The PDK used here is ASAP7 with modified .lib files: the timing, capacitance and power values were changed, while the .lef, .gds and wire RC files are unchanged. All results below are for the modified .lib, and differ from what the original PDK gives.

$ cat config.mk
export PLATFORM = asap7
export DESIGN_NAME = micro_param
export DESIGN_NICKNAME = d
export VERILOG_FILES = /design/src/rtl/micro_pkg.sv /design/src/rtl/micro_alu.sv /design/src/rtl/micro_param.sv
export SDC_FILE = /design/constraint.sdc
export NUM_CORES = 1
export LEC_CHECK = 0
export BC_NLDM_LIB_FILES = /design/modified/asap7sc7p5t_AO_RVT_FF_nldm_211120.lib /design/modified/asap7sc7p5t_INVBUF_RVT_FF_nldm_220122.lib /design/modified/asap7sc7p5t_OA_RVT_FF_nldm_211120.lib /design/modified/asap7sc7p5t_SIMPLE_RVT_FF_nldm_211120.lib /design/modified/asap7sc7p5t_SEQ_RVT_FF_nldm_220123.lib
export BUFFER_PORTS_ARGS = -buffer_cell BUFx2_ASAP7_75t_R
export CORE_MARGIN = 1
export CORE_UTILIZATION = 55
export CORNER = BC
export CTS_CLUSTER_DIAMETER = 5
export DETAILED_ROUTE_END_ITERATION = 10
export GPL_TIMING_DRIVEN = 0
export HOLD_SLACK_MARGIN = 12.0
export PLACE_DENSITY = 0.78
export SLEW_MARGIN = 10
export SYNTH_ARGS = -nofsm -noshare
export SYNTH_HDL_FRONTEND = slang
export SYNTH_HIERARCHICAL = 1
export SYNTH_MINIMUM_KEEP_SIZE = 0
export SYNTH_SLANG_ARGS = --single-unit
$ cat constraint.sdc
# times in ps, capacitances in fF
create_clock -name clk -period 290 [get_ports clk]
set_clock_uncertainty 15 [all_clocks]
set_input_delay 58 -clock clk [delete_from_list [all_inputs] [get_ports clk]]
set_output_delay 58 -clock clk [all_outputs]
set_load 1 [all_outputs]
$ cat src/rtl/micro_pkg.sv
// Shared types and constants for the parametrised accumulator micro.
package micro_pkg;

  typedef enum logic [1:0] {
    OP_MOV = 2'b00,
    OP_ADD = 2'b01,
    OP_SUB = 2'b10,
    OP_CMP = 2'b11
  } op_e;

  typedef enum logic [1:0] {
    RUN      = 2'b00,
    WAIT_IN  = 2'b01,
    WAIT_OUT = 2'b10
  } state_e;

  localparam int SLOT_IO = 0;
  localparam int SLOT_A  = 1;

endpackage

$ cat src/rtl/micro_alu.sv
// Combinational ADD/SUB/CMP unit computed at WIDTH+1 bits.
module micro_alu
  import micro_pkg::*;
#(
  parameter int WIDTH = 8
) (
  input  op_e              op,
  input  logic [WIDTH-1:0] a,
  input  logic [WIDTH-1:0] b,
  output logic [WIDTH-1:0] result,
  output logic             z,
  output logic             c
);

  logic [WIDTH:0] wide;

  always_comb begin
    wide   = '0;
    result = b;
    z      = 1'b0;
    c      = 1'b0;
    unique case (op)
      OP_MOV: result = b;
      OP_ADD: begin
        wide   = {1'b0, a} + {1'b0, b};
        result = wide[WIDTH-1:0];
        c      = wide[WIDTH];
        z      = (result == '0);
      end
      OP_SUB, OP_CMP: begin
        // top bit of the extended difference is the borrow (a < b)
        wide   = {1'b0, a} - {1'b0, b};
        result = wide[WIDTH-1:0];
        c      = wide[WIDTH];
        z      = (result == '0);
      end
    endcase
  end

endmodule

$ cat src/rtl/micro_param.sv
// Single-accumulator micro with register file and valid/ready I/O channels.
module micro_param
  import micro_pkg::*;
#(
  parameter int WIDTH = 8,
  parameter int NREGS = 8,
  localparam int RW = $clog2(NREGS),
  localparam int INST_W = 2 + 2 * RW
) (
  input  logic              clk,
  input  logic              rst,
  input  logic [INST_W-1:0] inst,
  input  logic              inst_valid,
  output logic              inst_ready,
  input  logic [WIDTH-1:0]  data_in,
  input  logic              data_in_valid,
  output logic              data_in_ready,
  output logic [WIDTH-1:0]  data_out,
  output logic              data_out_valid,
  input  logic              data_out_ready,
  output logic              flag_z,
  output logic              flag_c,
  output logic [WIDTH-1:0]  acc
);

  state_e            state_q, state_d;
  logic [INST_W-1:0] inst_q, inst_d, cur;
  logic [WIDTH-1:0]  acc_q, acc_d;
  logic [WIDTH-1:0]  dout_q, dout_d;
  logic [WIDTH-1:0]  rf_q [NREGS];
  logic [WIDTH-1:0]  rf_d [NREGS];
  logic              dov_q, dov_d;
  logic              z_q, z_d, c_q, c_d;
  logic [WIDTH-1:0]  opnd, alu_res;
  logic              alu_z, alu_c, exec;
  op_e               op;
  logic [RW-1:0]     dst, src;

  // In WAIT_IN the latched instruction drives decode
  assign cur = (state_q == WAIT_IN) ? inst_q : inst;
  assign op  = op_e'(cur[INST_W-1 -: 2]);
  assign dst = cur[2*RW-1 -: RW];
  assign src = cur[RW-1:0];

  always_comb begin
    opnd = rf_q[src];
    unique case (1'b1)
      (src == RW'(SLOT_IO)): opnd = data_in;
      (src == RW'(SLOT_A)):  opnd = acc_q;
      default:               opnd = rf_q[src];
    endcase
  end

  micro_alu #(.WIDTH(WIDTH)) u_alu (
    .op     (op),
    .a      (acc_q),
    .b      (opnd),
    .result (alu_res),
    .z      (alu_z),
    .c      (alu_c)
  );

  always_comb begin
    state_d       = state_q;
    inst_d        = inst_q;
    acc_d         = acc_q;
    rf_d          = rf_q;
    dout_d        = dout_q;
    dov_d         = dov_q;
    z_d           = z_q;
    c_d           = c_q;
    inst_ready    = 1'b0;
    data_in_ready = 1'b0;
    exec          = 1'b0;
    unique case (state_q)
      RUN: begin
        inst_ready = 1'b1;
        if (inst_valid) begin
          if (src == RW'(SLOT_IO)) begin
            data_in_ready = data_in_valid;
            exec          = data_in_valid;
            if (!data_in_valid) begin
              inst_d  = inst;
              state_d = WAIT_IN;
            end
          end else begin
            exec = 1'b1;
          end
        end
      end
      WAIT_IN: begin
        data_in_ready = 1'b1;
        exec          = data_in_valid;
        if (data_in_valid) state_d = RUN;
      end
      WAIT_OUT: begin
        if (data_out_ready) begin
          dov_d   = 1'b0;
          state_d = RUN;
        end
      end
      default: state_d = RUN;
    endcase
    if (exec) begin
      unique case (op)
        OP_MOV: begin
          unique case (1'b1)
            (dst == RW'(SLOT_IO)): begin
              dout_d  = opnd;
              dov_d   = 1'b1;
              state_d = WAIT_OUT;
            end
            (dst == RW'(SLOT_A)): acc_d = opnd;
            default:              rf_d[dst] = opnd;
          endcase
        end
        OP_ADD, OP_SUB: begin
          acc_d = alu_res;
          z_d   = alu_z;
          c_d   = alu_c;
        end
        OP_CMP: begin
          z_d = alu_z;
          c_d = alu_c;
        end
      endcase
    end
  end

  always_ff @(posedge clk) begin
    if (rst) begin
      state_q <= RUN;
      inst_q  <= '0;
      acc_q   <= '0;
      rf_q    <= '{default: '0};
      dout_q  <= '0;
      dov_q   <= 1'b0;
      z_q     <= 1'b0;
      c_q     <= 1'b0;
    end else begin
      state_q <= state_d;
      inst_q  <= inst_d;
      acc_q   <= acc_d;
      rf_q    <= rf_d;
      dout_q  <= dout_d;
      dov_q   <= dov_d;
      z_q     <= z_d;
      c_q     <= c_d;
    end
  end

  assign data_out       = dout_q;
  assign data_out_valid = dov_q;
  assign flag_z         = z_q;
  assign flag_c         = c_q;
  assign acc            = acc_q;

endmodule
$ cat asap7_excerpts/config.mk
# From asap7/config.mk (excerpt)
# A value set with ?= is a default, which the design's own settings replace.
export DONT_USE_CELLS          = *x1p*_ASAP7* *xp*_ASAP7*
export DONT_USE_CELLS          += SDF* ICG*
export IO_PLACER_H             ?= M4
export IO_PLACER_V             ?= M5
export PLACE_DENSITY ?= 0.60
export MIN_ROUTING_LAYER       ?= M2
export MIN_CLK_ROUTING_LAYER   ?= M4
export MAX_ROUTING_LAYER       ?= M7
$ cat asap7_excerpts/tech.lef
# From asap7/lef/asap7_tech_1x_201209.lef (excerpt)
LAYER M1
  TYPE ROUTING ;
  DIRECTION VERTICAL ;
  PITCH 0.036 ;
  WIDTH 0.018 ;
END M1
LAYER M2
  TYPE ROUTING ;
  DIRECTION HORIZONTAL ;
  WIDTH 0.018 ;
  PITCH 0.045 0.036 ;
END M2
LAYER M3
  TYPE ROUTING ;
  DIRECTION VERTICAL ;
  PITCH 0.036 ;
  WIDTH 0.018 ;
END M3
LAYER M4
  TYPE ROUTING ;
  DIRECTION HORIZONTAL ;
  PITCH 0.048 ;
  WIDTH 0.024 ;
END M4
LAYER M5
  TYPE ROUTING ;
  DIRECTION VERTICAL ;
  PITCH 0.048 ;
  WIDTH 0.024 ;
END M5
LAYER M6
  TYPE ROUTING ;
  DIRECTION HORIZONTAL ;
  PITCH 0.064 ;
  WIDTH 0.032 ;
END M6
LAYER M7
  TYPE ROUTING ;
  DIRECTION VERTICAL ;
  PITCH 0.064 ;
  WIDTH 0.032 ;
  TYPE ROUTING ;
  DIRECTION VERTICAL ;
END M7
# From asap7/lef/asap7sc7p5t_28_R_1x_220121a.lef (excerpt)
SITE asap7sc7p5t
  CLASS CORE ;
  SIZE 0.054 BY 0.270 ;
END asap7sc7p5t
$ cat asap7_excerpts/setRC.tcl
# From asap7/setRC.tcl (excerpt)
# kohm/um and fF/um, for estimates until the routed wires are extracted.
set_layer_rc -layer M2 -resistance 4.62311E-02 -capacitance 1.84542E-01
set_layer_rc -layer M3 -resistance 3.63251E-02 -capacitance 1.53955E-01
set_layer_rc -layer M4 -resistance 2.03083E-02 -capacitance 1.89434E-01
set_layer_rc -layer M5 -resistance 1.93005E-02 -capacitance 1.71593E-01
set_layer_rc -layer M6 -resistance 1.18619E-02 -capacitance 1.76146E-01
set_layer_rc -layer M7 -resistance 1.25311E-02 -capacitance 1.47030E-01
set_wire_rc -signal -resistance 3.23151E-02 -capacitance 1.73323E-01
set_wire_rc -clock -resistance 5.13971E-02 -capacitance 1.44549E-01
$ cat asap7_excerpts/modified/cells.lib
/* Modified .lib (not the original ASAP7 values) */
/* Excerpt of the modified library that the flow read. It holds, for a selection of cell families,
   the type with the most instances after synthesis. It also covers part of the worst setup path
   after synthesis. Some of that path's arcs have their delay table, with only the index points near
   the path's slews and loads. Of an arc's conditions, only those that set its delay on the path are
   kept. Further tables are examples, with their first few index points only. All files have the
   units and conditions of the first. Everything else is left out. */
/* /design/modified/asap7sc7p5t_AO_RVT_FF_nldm_211120.lib (modified) */
library (asap7sc7p5t_AO_RVT_FF_nldm_211120) {
  delay_model : table_lookup;
  capacitive_load_unit (1,ff);
  leakage_power_unit : "1pW";
  time_unit : "1ps";
  voltage_unit : "1V";
  nom_voltage : 0.77;
  lu_table_template (delay_template_7x7_x1) {
    variable_1 : input_net_transition;
    variable_2 : total_output_net_capacitance;
  }
  cell (AO21x1_ASAP7_75t_R) {
    area : 0.08748;
    leakage_power () {
      value : 62.3315;
    }
    pin (Y) {
      direction : output;
      function : "(A1 * A2) + (B)";
    }
    pin (A1) {
      direction : input;
      capacitance : 0.576607;
    }
    pin (A2) {
      direction : input;
      capacitance : 0.589781;
    }
    pin (B) {
      direction : input;
      capacitance : 0.590051;
    }
  }
  cell (AO221x1_ASAP7_75t_R) {
    area : 0.1458;
    pin (Y) {
      direction : output;
      function : "(A1 * A2) + (B1 * B2) + (C)";
      timing () {
        related_pin : "C";
        timing_sense : positive_unate;
        timing_type : combinational;
        when : "(A1 * !A2 * !B1 * !B2)";
        cell_rise (delay_template_7x7_x1) {
          index_1 ("5, 10");
          index_2 ("0.72, 1.44, 2.88");
          values ( \
            "7.54919, 8.80382, 11.0569", \
            "8.46255, 9.71499, 11.9676" \
          );
        }
      }
    }
    pin (A1) {
      direction : input;
      capacitance : 0.48769;
    }
    pin (A2) {
      direction : input;
      capacitance : 0.455897;
    }
    pin (B1) {
      direction : input;
      capacitance : 0.530505;
    }
    pin (B2) {
      direction : input;
      capacitance : 0.499955;
    }
    pin (C) {
      direction : input;
      capacitance : 0.497003;
    }
  }
}
/* /design/modified/asap7sc7p5t_INVBUF_RVT_FF_nldm_220122.lib (modified) */
library (asap7sc7p5t_INVBUF_RVT_FF_nldm_211120) {
  lu_table_template (delay_template_7x7_x1) {
    variable_1 : input_net_transition;
    variable_2 : total_output_net_capacitance;
  }
  power_lut_template (power_template_7x7_x1) {
    variable_1 : input_transition_time;
    variable_2 : total_output_net_capacitance;
  }
  cell (BUFx2_ASAP7_75t_R) {
    area : 0.0729;
    leakage_power () {
      value : 37.4008;
    }
    pin (Y) {
      direction : output;
      function : "A";
      timing () {
        related_pin : "A";
        timing_sense : positive_unate;
        timing_type : combinational;
        cell_fall (delay_template_7x7_x1) {
          index_1 ("5, 10, 20");
          index_2 ("2.88, 5.76, 11.52, 23.04");
          values ( \
            "10.4557, 13.0121, 17.6632, 26.6805", \
            "11.5542, 14.091, 18.7407, 27.768", \
            "13.6542, 16.1928, 20.8142, 29.8366" \
          );
        }
      }
      internal_power () {
        related_pin : "A";
        rise_power (power_template_7x7_x1) {
          index_1 ("5, 10");
          index_2 ("1.44, 2.88, 5.76");
          values ( \
            "0.335707, 0.351028, 0.367288", \
            "0.325659, 0.338999, 0.354478" \
          );
        }
      }
    }
    pin (A) {
      direction : input;
      capacitance : 0.502027;
    }
  }
  cell (INVx1_ASAP7_75t_R) {
    area : 0.04374;
    leakage_power () {
      value : 14.6773;
    }
    pin (Y) {
      direction : output;
      function : "!A";
      timing () {
        related_pin : "A";
        timing_sense : negative_unate;
        timing_type : combinational;
        cell_rise (delay_template_7x7_x1) {
          index_1 ("5, 10, 20");
          index_2 ("1.44, 2.88, 5.76");
          values ( \
            "7.03448, 10.8292, 18.3138", \
            "8.68469, 12.4623, 19.9859", \
            "11.4391, 15.9136, 23.4411" \
          );
        }
      }
    }
    pin (A) {
      direction : input;
      capacitance : 0.594833;
    }
  }
}
/* /design/modified/asap7sc7p5t_OA_RVT_FF_nldm_211120.lib (modified) */
library (asap7sc7p5t_OA_RVT_FF_nldm_211120) {
  lu_table_template (delay_template_7x7_x1) {
    variable_1 : input_net_transition;
    variable_2 : total_output_net_capacitance;
  }
  power_lut_template (power_template_7x7_x1) {
    variable_1 : input_transition_time;
    variable_2 : total_output_net_capacitance;
  }
  cell (OA21x2_ASAP7_75t_R) {
    area : 0.10206;
    leakage_power () {
      value : 80.5072;
    }
    pin (Y) {
      direction : output;
      function : "(A1 * B) + (A2 * B)";
      timing () {
        related_pin : "A1";
        timing_sense : positive_unate;
        timing_type : combinational;
        cell_rise (delay_template_7x7_x1) {
          index_1 ("5, 10");
          index_2 ("1.44, 2.88, 5.76");
          values ( \
            "9.62586, 11.1833, 13.8511", \
            "10.5253, 12.0831, 14.7488" \
          );
        }
      }
      internal_power () {
        related_pin : "B";
        when : "(!A1 * A2)";
        rise_power (power_template_7x7_x1) {
          index_1 ("5, 10");
          index_2 ("1.44, 2.88");
          values ( \
            "0.207834, 0.217452", \
            "0.202186, 0.211166" \
          );
        }
      }
    }
    pin (A1) {
      direction : input;
      capacitance : 0.599806;
    }
    pin (A2) {
      direction : input;
      capacitance : 0.629035;
    }
    pin (B) {
      direction : input;
      capacitance : 0.617231;
    }
  }
}
/* /design/modified/asap7sc7p5t_SIMPLE_RVT_FF_nldm_211120.lib (modified) */
library (asap7sc7p5t_SIMPLE_RVT_FF_nldm_250407) {
  lu_table_template (delay_template_7x7) {
    variable_1 : input_net_transition;
    variable_2 : total_output_net_capacitance;
  }
  cell (AND3x1_ASAP7_75t_R) {
    area : 0.08748;
    cell_leakage_power : 54.1651;
    leakage_power () {
      value : 54.1651;
    }
    pin (Y) {
      direction : output;
      function : "(A * B * C)";
    }
    pin (A) {
      direction : input;
      capacitance : 0.555324;
    }
    pin (B) {
      direction : input;
      capacitance : 0.52058;
    }
    pin (C) {
      direction : input;
      capacitance : 0.548604;
    }
  }
  cell (AND4x1_ASAP7_75t_R) {
    area : 0.10206;
    pin (Y) {
      direction : output;
      function : "(A * B * C * D)";
      timing () {
        related_pin : "A";
        timing_sense : positive_unate;
        timing_type : combinational;
        cell_rise (delay_template_7x7) {
          index_1 ("5, 10, 20");
          index_2 ("0.72, 1.44");
          values ( \
            "17.5116, 20.166", \
            "18.5765, 21.2298", \
            "20.9605, 23.6017" \
          );
        }
      }
    }
    pin (A) {
      direction : input;
      capacitance : 0.558952;
    }
    pin (B) {
      direction : input;
      capacitance : 0.52178;
    }
    pin (C) {
      direction : input;
      capacitance : 0.520294;
    }
    pin (D) {
      direction : input;
      capacitance : 0.535548;
    }
  }
  cell (FAx1_ASAP7_75t_R) {
    area : 0.20412;
    pin (CON) {
      direction : output;
      function : "(!A * !B) + (!A * !CI) + (!B * !CI)";
      timing () {
        related_pin : "CI";
        timing_sense : negative_unate;
        timing_type : combinational;
        when : "(!A * B)";
        cell_rise (delay_template_7x7) {
          index_1 ("10, 20");
          index_2 ("0.72, 1.44, 2.88, 5.76");
          values ( \
            "9.98313, 12.601, 17.7102, 27.7487", \
            "12.0479, 14.654, 19.7685, 29.8436" \
          );
        }
      }
    }
    pin (SN) {
      direction : output;
      function : "(A * B * !CI) + (A * !B * CI) + (!A * B * CI) + (!A * !B * !CI)";
    }
    pin (A) {
      direction : input;
      capacitance : 2.26804;
    }
    pin (B) {
      direction : input;
      capacitance : 2.4886;
    }
    pin (CI) {
      direction : input;
      capacitance : 1.83293;
    }
  }
  cell (MAJx2_ASAP7_75t_R) {
    area : 0.13122;
    cell_leakage_power : 68.8392;
    leakage_power () {
      value : 68.8392;
    }
    pin (Y) {
      direction : output;
      function : "(A * B) + (A * C) + (B * C)";
    }
    pin (A) {
      direction : input;
      capacitance : 0.732699;
    }
    pin (B) {
      direction : input;
      capacitance : 1.38828;
    }
    pin (C) {
      direction : input;
      capacitance : 1.19554;
    }
  }
  cell (NAND2x1_ASAP7_75t_R) {
    area : 0.08748;
    cell_leakage_power : 34.3207;
    leakage_power () {
      value : 34.3207;
    }
    pin (Y) {
      direction : output;
      function : "(!A) + (!B)";
      timing () {
        related_pin : "A";
        timing_sense : negative_unate;
        timing_type : combinational;
        cell_rise (delay_template_7x7) {
          index_1 ("5, 10");
          index_2 ("0.72, 1.44, 2.88");
          values ( \
            "4.88561, 6.14704, 8.59906", \
            "5.91821, 7.18717, 9.65588" \
          );
        }
      }
    }
    pin (A) {
      direction : input;
      capacitance : 0.971082;
    }
    pin (B) {
      direction : input;
      capacitance : 0.972495;
    }
  }
  cell (NOR2x1_ASAP7_75t_R) {
    area : 0.08748;
    cell_leakage_power : 19.2666;
    leakage_power () {
      value : 19.2666;
    }
    pin (Y) {
      direction : output;
      function : "(!A * !B)";
      timing () {
        related_pin : "A";
        timing_sense : negative_unate;
        timing_type : combinational;
        cell_fall (delay_template_7x7) {
          index_1 ("10, 20, 40");
          index_2 ("1.44, 2.88");
          values ( \
            "10.5849, 14.1528", \
            "13.4444, 17.3904", \
            "17.3737, 22.502" \
          );
        }
      }
    }
    pin (A) {
      direction : input;
      capacitance : 1.08944;
    }
    pin (B) {
      direction : input;
      capacitance : 1.10419;
    }
  }
  cell (OR4x1_ASAP7_75t_R) {
    area : 0.10206;
    cell_leakage_power : 51.2176;
    leakage_power () {
      value : 51.2176;
    }
    pin (Y) {
      direction : output;
      function : "(A) + (B) + (C) + (D)";
      timing () {
        related_pin : "A";
        timing_sense : positive_unate;
        timing_type : combinational;
        cell_fall (delay_template_7x7) {
          index_1 ("5, 10");
          index_2 ("0.72, 1.44, 2.88");
          values ( \
            "21.4828, 24.329, 28.9912", \
            "22.5216, 25.3716, 30.0233" \
          );
        }
      }
    }
    pin (A) {
      direction : input;
      capacitance : 0.683207;
    }
    pin (B) {
      direction : input;
      capacitance : 0.638191;
    }
    pin (C) {
      direction : input;
      capacitance : 0.636827;
    }
    pin (D) {
      direction : input;
      capacitance : 0.655661;
    }
  }
  cell (XNOR2x2_ASAP7_75t_R) {
    area : 0.16038;
    cell_leakage_power : 115.774;
    leakage_power () {
      value : 115.774;
    }
    pin (Y) {
      direction : output;
      function : "(A * B) + (!A * !B)";
      timing () {
        related_pin : "B";
        timing_sense : negative_unate;
        timing_type : combinational;
        when : "!A";
        cell_fall (delay_template_7x7) {
          index_1 ("5, 10");
          index_2 ("1.44, 2.88, 5.76");
          values ( \
            "20.6304, 22.8099, 26.3808", \
            "21.6385, 23.8137, 27.3841" \
          );
        }
      }
    }
    pin (A) {
      direction : input;
      capacitance : 1.03895;
    }
    pin (B) {
      direction : input;
      capacitance : 0.973766;
    }
  }
}
/* /design/modified/asap7sc7p5t_SEQ_RVT_FF_nldm_220123.lib (modified) */
library (asap7sc7p5t_SEQ_RVT_FF_nldm_220123) {
  lu_table_template (delay_template_7x7) {
    variable_1 : input_net_transition;
    variable_2 : total_output_net_capacitance;
  }
  power_lut_template (passive_power_template_7x1) {
    variable_1 : input_transition_time;
  }
  cell (DFFHQNx1_ASAP7_75t_R) {
    area : 0.2916;
    leakage_power () {
      value : 129.6;
    }
    pin (QN) {
      direction : output;
      function : "IQN";
      timing () {
        related_pin : "CLK";
        timing_sense : non_unate;
        timing_type : rising_edge;
        cell_rise (delay_template_7x7) {
          index_1 ("5, 10, 20");
          index_2 ("0.72, 1.44, 2.88");
          values ( \
            "23.2909, 25.5895, 29.3477", \
            "24.3762, 26.6473, 30.4098", \
            "26.1453, 28.4452, 32.2028" \
          );
        }
      }
    }
    pin (CLK) {
      direction : input;
      capacitance : 0.454149;
      internal_power () {
        when : "(!D * !QN)";
        fall_power (passive_power_template_7x1) {
          index_1 ("5, 10");
          values ( \
            "0.759136, 0.753008" \
          );
        }
      }
    }
    pin (D) {
      direction : input;
      capacitance : 0.540574;
    }
    ff (IQN,IQNN) {
      clocked_on : "CLK";
      next_state : "!D";
    }
  }
}
Results with the modified .lib:
Cells and area after synthesis, for the excerpt's cell types
- cells by type (cell ; count ; total area (sq um)):
    OA21x2 ; 106 ; 10.818
    DFFHQNx1 ; 77 ; 22.453
    INVx1 ; 76 ; 3.324
    BUFx2 ; 52 ; 3.791
    AND3x1 ; 35 ; 3.062
    NAND2x1 ; 35 ; 3.062
    AO21x1 ; 21 ; 1.837
    XNOR2x2 ; 20 ; 3.208
    AND4x1 ; 20 ; 2.041
    OR4x1 ; 19 ; 1.939
    AO221x1 ; 15 ; 2.187
    NOR2x1 ; 14 ; 1.225
    MAJx2 ; 11 ; 1.443
    FAx1 ; 2 ; 0.408
    types not in the excerpt (24) ; 150 ; 18.269
    all cells ; 653 ; 79.067

Cell delays on the worst setup path before layout
No wires, ideal clock.
- path type: input to register
- arrival at the input port: 58.0 ps
- arc by arc (cell ; pins ; transitions ; slew at the input (ps) ; output load (fF) ; cell delay (ps) ; output arrival (ps)):
    AO21x1 ; B to Y ; fall to fall ; 0.0 ; 0.50 ; 7.4 ; 65.4
    BUFx2 ; A to Y ; fall to fall ; 3.7 ; 5.83 ; 12.8 ; 78.2
    BUFx2 ; A to Y ; fall to fall ; 11.7 ; 5.22 ; 14.0 ; 92.2
    AO21x1 ; A1 to Y ; fall to fall ; 10.7 ; 0.48 ; 8.5 ; 100.7
    AO33x2 ; B2 to Y ; fall to fall ; 3.4 ; 0.68 ; 14.7 ; 115.4
    OR4x1 ; A to Y ; fall to fall ; 5.2 ; 0.50 ; 20.7 ; 136.0
    BUFx2 ; A to Y ; fall to fall ; 8.7 ; 7.72 ; 15.4 ; 151.4
    INVx1 ; A to Y ; fall to rise ; 14.7 ; 3.61 ; 16.0 ; 167.5
    NOR2x1 ; A to Y ; rise to fall ; 24.1 ; 1.83 ; 15.4 ; 182.8
    FAx1 ; CI to CON ; fall to rise ; 17.5 ; 2.17 ; 16.7 ; 199.6
    MAJx2 ; C to Y ; rise to rise ; 27.6 ; 1.19 ; 14.0 ; 213.5
    MAJx2 ; C to Y ; rise to rise ; 5.6 ; 2.23 ; 12.5 ; 226.0
    MAJx2 ; C to Y ; rise to rise ; 7.7 ; 1.19 ; 11.6 ; 237.6
    MAJx2 ; C to Y ; rise to rise ; 5.6 ; 0.97 ; 11.0 ; 248.7
    XNOR2x2 ; B to Y ; rise to fall ; 5.2 ; 1.53 ; 20.8 ; 269.5
    AOI21x1 ; A2 to Y ; fall to rise ; 7.4 ; 0.56 ; 4.3 ; 273.8
    AND4x1 ; A to Y ; rise to rise ; 5.1 ; 0.49 ; 16.7 ; 290.5
    AO221x1 ; C to Y ; rise to rise ; 8.3 ; 0.54 ; 7.8 ; 298.3
- data arrival time: 298.3 ps
- required time: 264.7 ps
- path slack: -33.6 ps

Results with the modified .lib:
==> impl_metrics.py <==
metrics = {
    "clock_tree": {
        "cts_tree": "built",
        "clock_path_buffers": 2,
        "cts_sinks": 77,
        "cts_hold_buffers": 0,
        "ctsHtreeMaxLevel": 3,
        "cts_buffers": 9,
        "root_buffer": "BUFx4",
        "clkLatencyLatePin_ps": 31,
        "clk_pin_slew_ps": 12,
    },
    "setup_path": {
        "regToRegSetupSlack_ps": -16,
        "ff2ff_path_depth": 17,
        "critPathKind": "reg -> reg",
        "start_kind": "register",
        "cp_max_fo": 15,
        "cpMostUsedCell": "MAJx2",
        "cp.required_ps": 301,
        "crit_slowest_cell": "DFFHQNx2",
        "cpPeakStageDelay_ps": 34,
        "arrival_ps": 317,
        "r2r-end": "flag_z",
        "path_cells": "INVx4 -> OR3x1 -> BUFx3 -> NAND2x2 -> BUFx6f -> AOI211x1 -> OR4x1 -> BUFx5 -> FAx1 -> INVx1 -> MAJx2 -> MAJx2 -> XOR2x1 -> AND5x1 -> AND4x1 -> AO32x1 -> OA211x2",
        "end_kind": "register",
        "critical_path.reg2reg.startpoint": "state_q[1]",
    },
    "floorplanning": {
        "std_cell_rows": 44,
        "coreArea_um2": 142,
        "start_util_pct": 55.8,
        "io_pins": 42,
        "fp.dieH_um": 14.0,
        "fp.dieW_um": 14.0,
        "die_area_um2": 196,
    },
    "min_path": {
        "hold_end": "inst_q[0]",
        "hold_class": "reg -> reg",
        "min_from": "inst_q[0]",
        "holdPathStages": 2,
    },
    "run": {
        "max_cap_viol_count": 0,
    },
    "layout": {
        "nNetsFinal": 756,
        "syn_to_final_growth_pct": 14.4,
        "seqCellArea_um2": 22.5,
        "drive_above_1_share_pct": 49.9,
        "final_cell_count_no_fill": 826,
        "multiInputGateArea_um2": 48.7,
        "nFillCells": 784,
        "diodes": 0,
        "utilization_pct": 63.8,
    },
    "detailed_routing": {
        "drtIter0Drc": 142,
        "via_count": 6516,
        "drt_first_pass_iters": 4,
        "vias_per_cell": 7.89,
        "detail-route-antenna-nets": 0,
        "drc_errors": 0,
        "wl_m3_um": 972,
        "m2_length_um": 661,
        "drt_wl_total_um": 1880,
        "routedWlPerCell_um": 2.28,
        "dr_wl_m4_um": 190,
    },
    "logic_synthesis": {
        "synthTopCellsByArea": "DFFHQNx1 (28%), OA21x2 (14%), OA211x2 (5.6%)",
        "synth_nets": 676,
        "netlist.area_leader.share_pct": 28.4,
        "synthCells": 653,
        "synth_flop_cell": "DFFHQNx1",
        "synth_warnings": 33,
        "ys_async_sr_fraction_pct": 0,
        "synth_cell_types": 38,
        "ys_ff_latch": 77,
        "ys_seq_area_share_pct": 28.4,
        "yosysMostFrequentCell": "OA21x2",
        "synth_commonest_cells": "OA21x2 (106), DFFHQNx1 (77), INVx1 (76)",
        "syn_area_um2": 79.1,
        "syn_avg_cell_area_um2": 0.121,
        "synth_top_cell_by_area": "DFFHQNx1",
    },
    "timing": {
        "max_freq_mhz": 3260,
        "fin_hold_ws_ps": 20.1,
        "period_needed_ps": 306,
        "max_slew_margin_pct": 79.6,
        "tightest_slew_ps": 65.4,
        "rsz0062_at_grt": "true",
        "final_max_slew_viol_count": 0,
        "min_period_over_period_pct": 106,
        "hold_viol": 0,
        "final-setup-viol-count": 5,
        "worst_slack_ps": -16.4,
    },
    "place": {
        "dp.cells": 782,
        "dp_hpwl_um": 1370,
        "portBuffers": 41,
        "routabilityCongestion": 0.575,
    },
    "power_and_ir_drop": {
        "p_int_mw": 0.896,
        "finalPower_mw": 1.23,
        "p_leak_nw": 44.1,
        "power.switching_mw": 0.335,
        "p_per_area_nw_per_um2": 13600,
        "p_comb_share_pct": 35.7,
        "power.share.clock_pct": 28.1,
        "p_sw_share_pct": 27.2,
        "power_frac_seq_pct": 36.2,
        "vdd_drop_max_uv": 4090,
    },
    "global_route": {
        "grt_pass1_wl_um": 2910,
        "globalRouteOverflowTotal": 0,
        "grt_max_degree": 16,
        "grt_pass1_vias": 5834,
        "grt.total_usage_pct": 11.8,
    },
    "outcome": {
        "violations": "setup timing",
        "status": "finished with violations",
    },
}
[state kept, by name, indices dropped and copies added, names as in the netlist]
name	count
rf_q	48
acc	8
data_out	8
inst_q	8
state_q	2
data_out_valid	1
flag_c	1
flag_z	1
[through the flow]
stage	instance area [um2]	TNS, ps	setup slack [ps]
after floorplan	79.7	-27.5	-9.73
after global placement	85.2	-176	-34.7
after detailed placement	85.2	-190	-36.5
after CTS	89.3	-36.5	-12.2
after global routing	90.4	-83.7	-20.9
final	90.4	-61.1	-16.4
[routing by layer]
layer | part of all wire (%) | global-route usage, %
M2 | 35 | 26.1
M3 | 52 | 25.2
M4 | 10 | 2.51
M5 | 3.0 | 3.09
M6 | 0.11 | 0
M7 | 0 | 0
[power groups by stage]
stage / Combinational (mW) / Clock (mW) / Sequential, mW
5_1_grt: 0.453 / 0.355 / 0.446
6_report: 0.439 / 0.346 / 0.445
3_5_place_dp: 0.402 / 0 / 0.458
3_3_place_gp: 0.399 / 0 / 0.458
4_1_cts: 0.425 / 0.345 / 0.446
2_1_floorplan: 0.345 / 0 / 0.457
[how the worst max path moves through the flow]
stage,start,cells past startpoint,to
finish,state_q[1],17,flag_z
global route,state_q[1],18,flag_z
floorplan,inst[0],18,acc[6]
detailed placement,inst[0],17,flag_z
global placement,inst[0],17,flag_z
CTS,state_q[1],18,flag_z
[layout make-up]
class                   count  share of cell area [%]
plain buffers              58                    6.06
clock buffers              13                    1.74
clock inverters             3                   0.339
inverters                  80                    4.05
multi-input cells         437                    53.9
flip-flops and latches     77                    24.9
well taps                  88                    2.84
repair buffers             70                    6.21
[worst max-delay path: cells and delay by family (launching register included)]
| kind | cells | cell delay [ps] |
|---|---|---|
| AND/OR/NAND/NOR | 5 | 100 |
| flip-flops | 1 | 34 |
| buffers and inverters | 5 | 55 |
| XOR/XNOR | 1 | 8 |
| AO/OA/AOI/OAI | 3 | 32 |
| adder cells (fa/ha/maj) | 3 | 45 |
[cells in the final DEF (no fill, tap or decap), types with 3 or more instances in the layout]
cell type / instances
NOR2x1: 13
BUFx4: 9
AO22x1: 6
BUFx2: 74
AOI22x1: 3
AND2x2: 16
BUFx4f: 3
AOI211x1: 16
AO221x1: 15
INVx5: 3
AND4x1: 20
INVx1: 75
MAJx2: 11
OA21x2: 106
XOR2x2: 5
BUFx6f: 15
OR3x1: 11
BUFx3: 37
OR4x1: 19
NAND2x1: 33
OAI21x1: 11
DFFHQNx1: 75
OR2x2: 9
OA211x2: 38
INVx4: 3
AOI21x1: 7
AND3x1: 33
AO21x1: 21
XNOR2x2: 20
[logic make-up after synthesis]
logic type,synth area share (%)
xor gates and xnor gates,5.51
DFF,28.4
adders and majority gates,2.34
AOI/OAI and AO/OA,34.1
buffers and inverters,10.4
and+or+nand+nor,19.2
[what timing repair did]
action | in CTS | in global routing
endpoints found under the setup margin | 8 | 6
setup buffers | 19 | 9
gates resized for setup | 25 | 8
cloned | 1 | 0
pin swaps | 7 | 4
(Power assumes the default switching activity.)
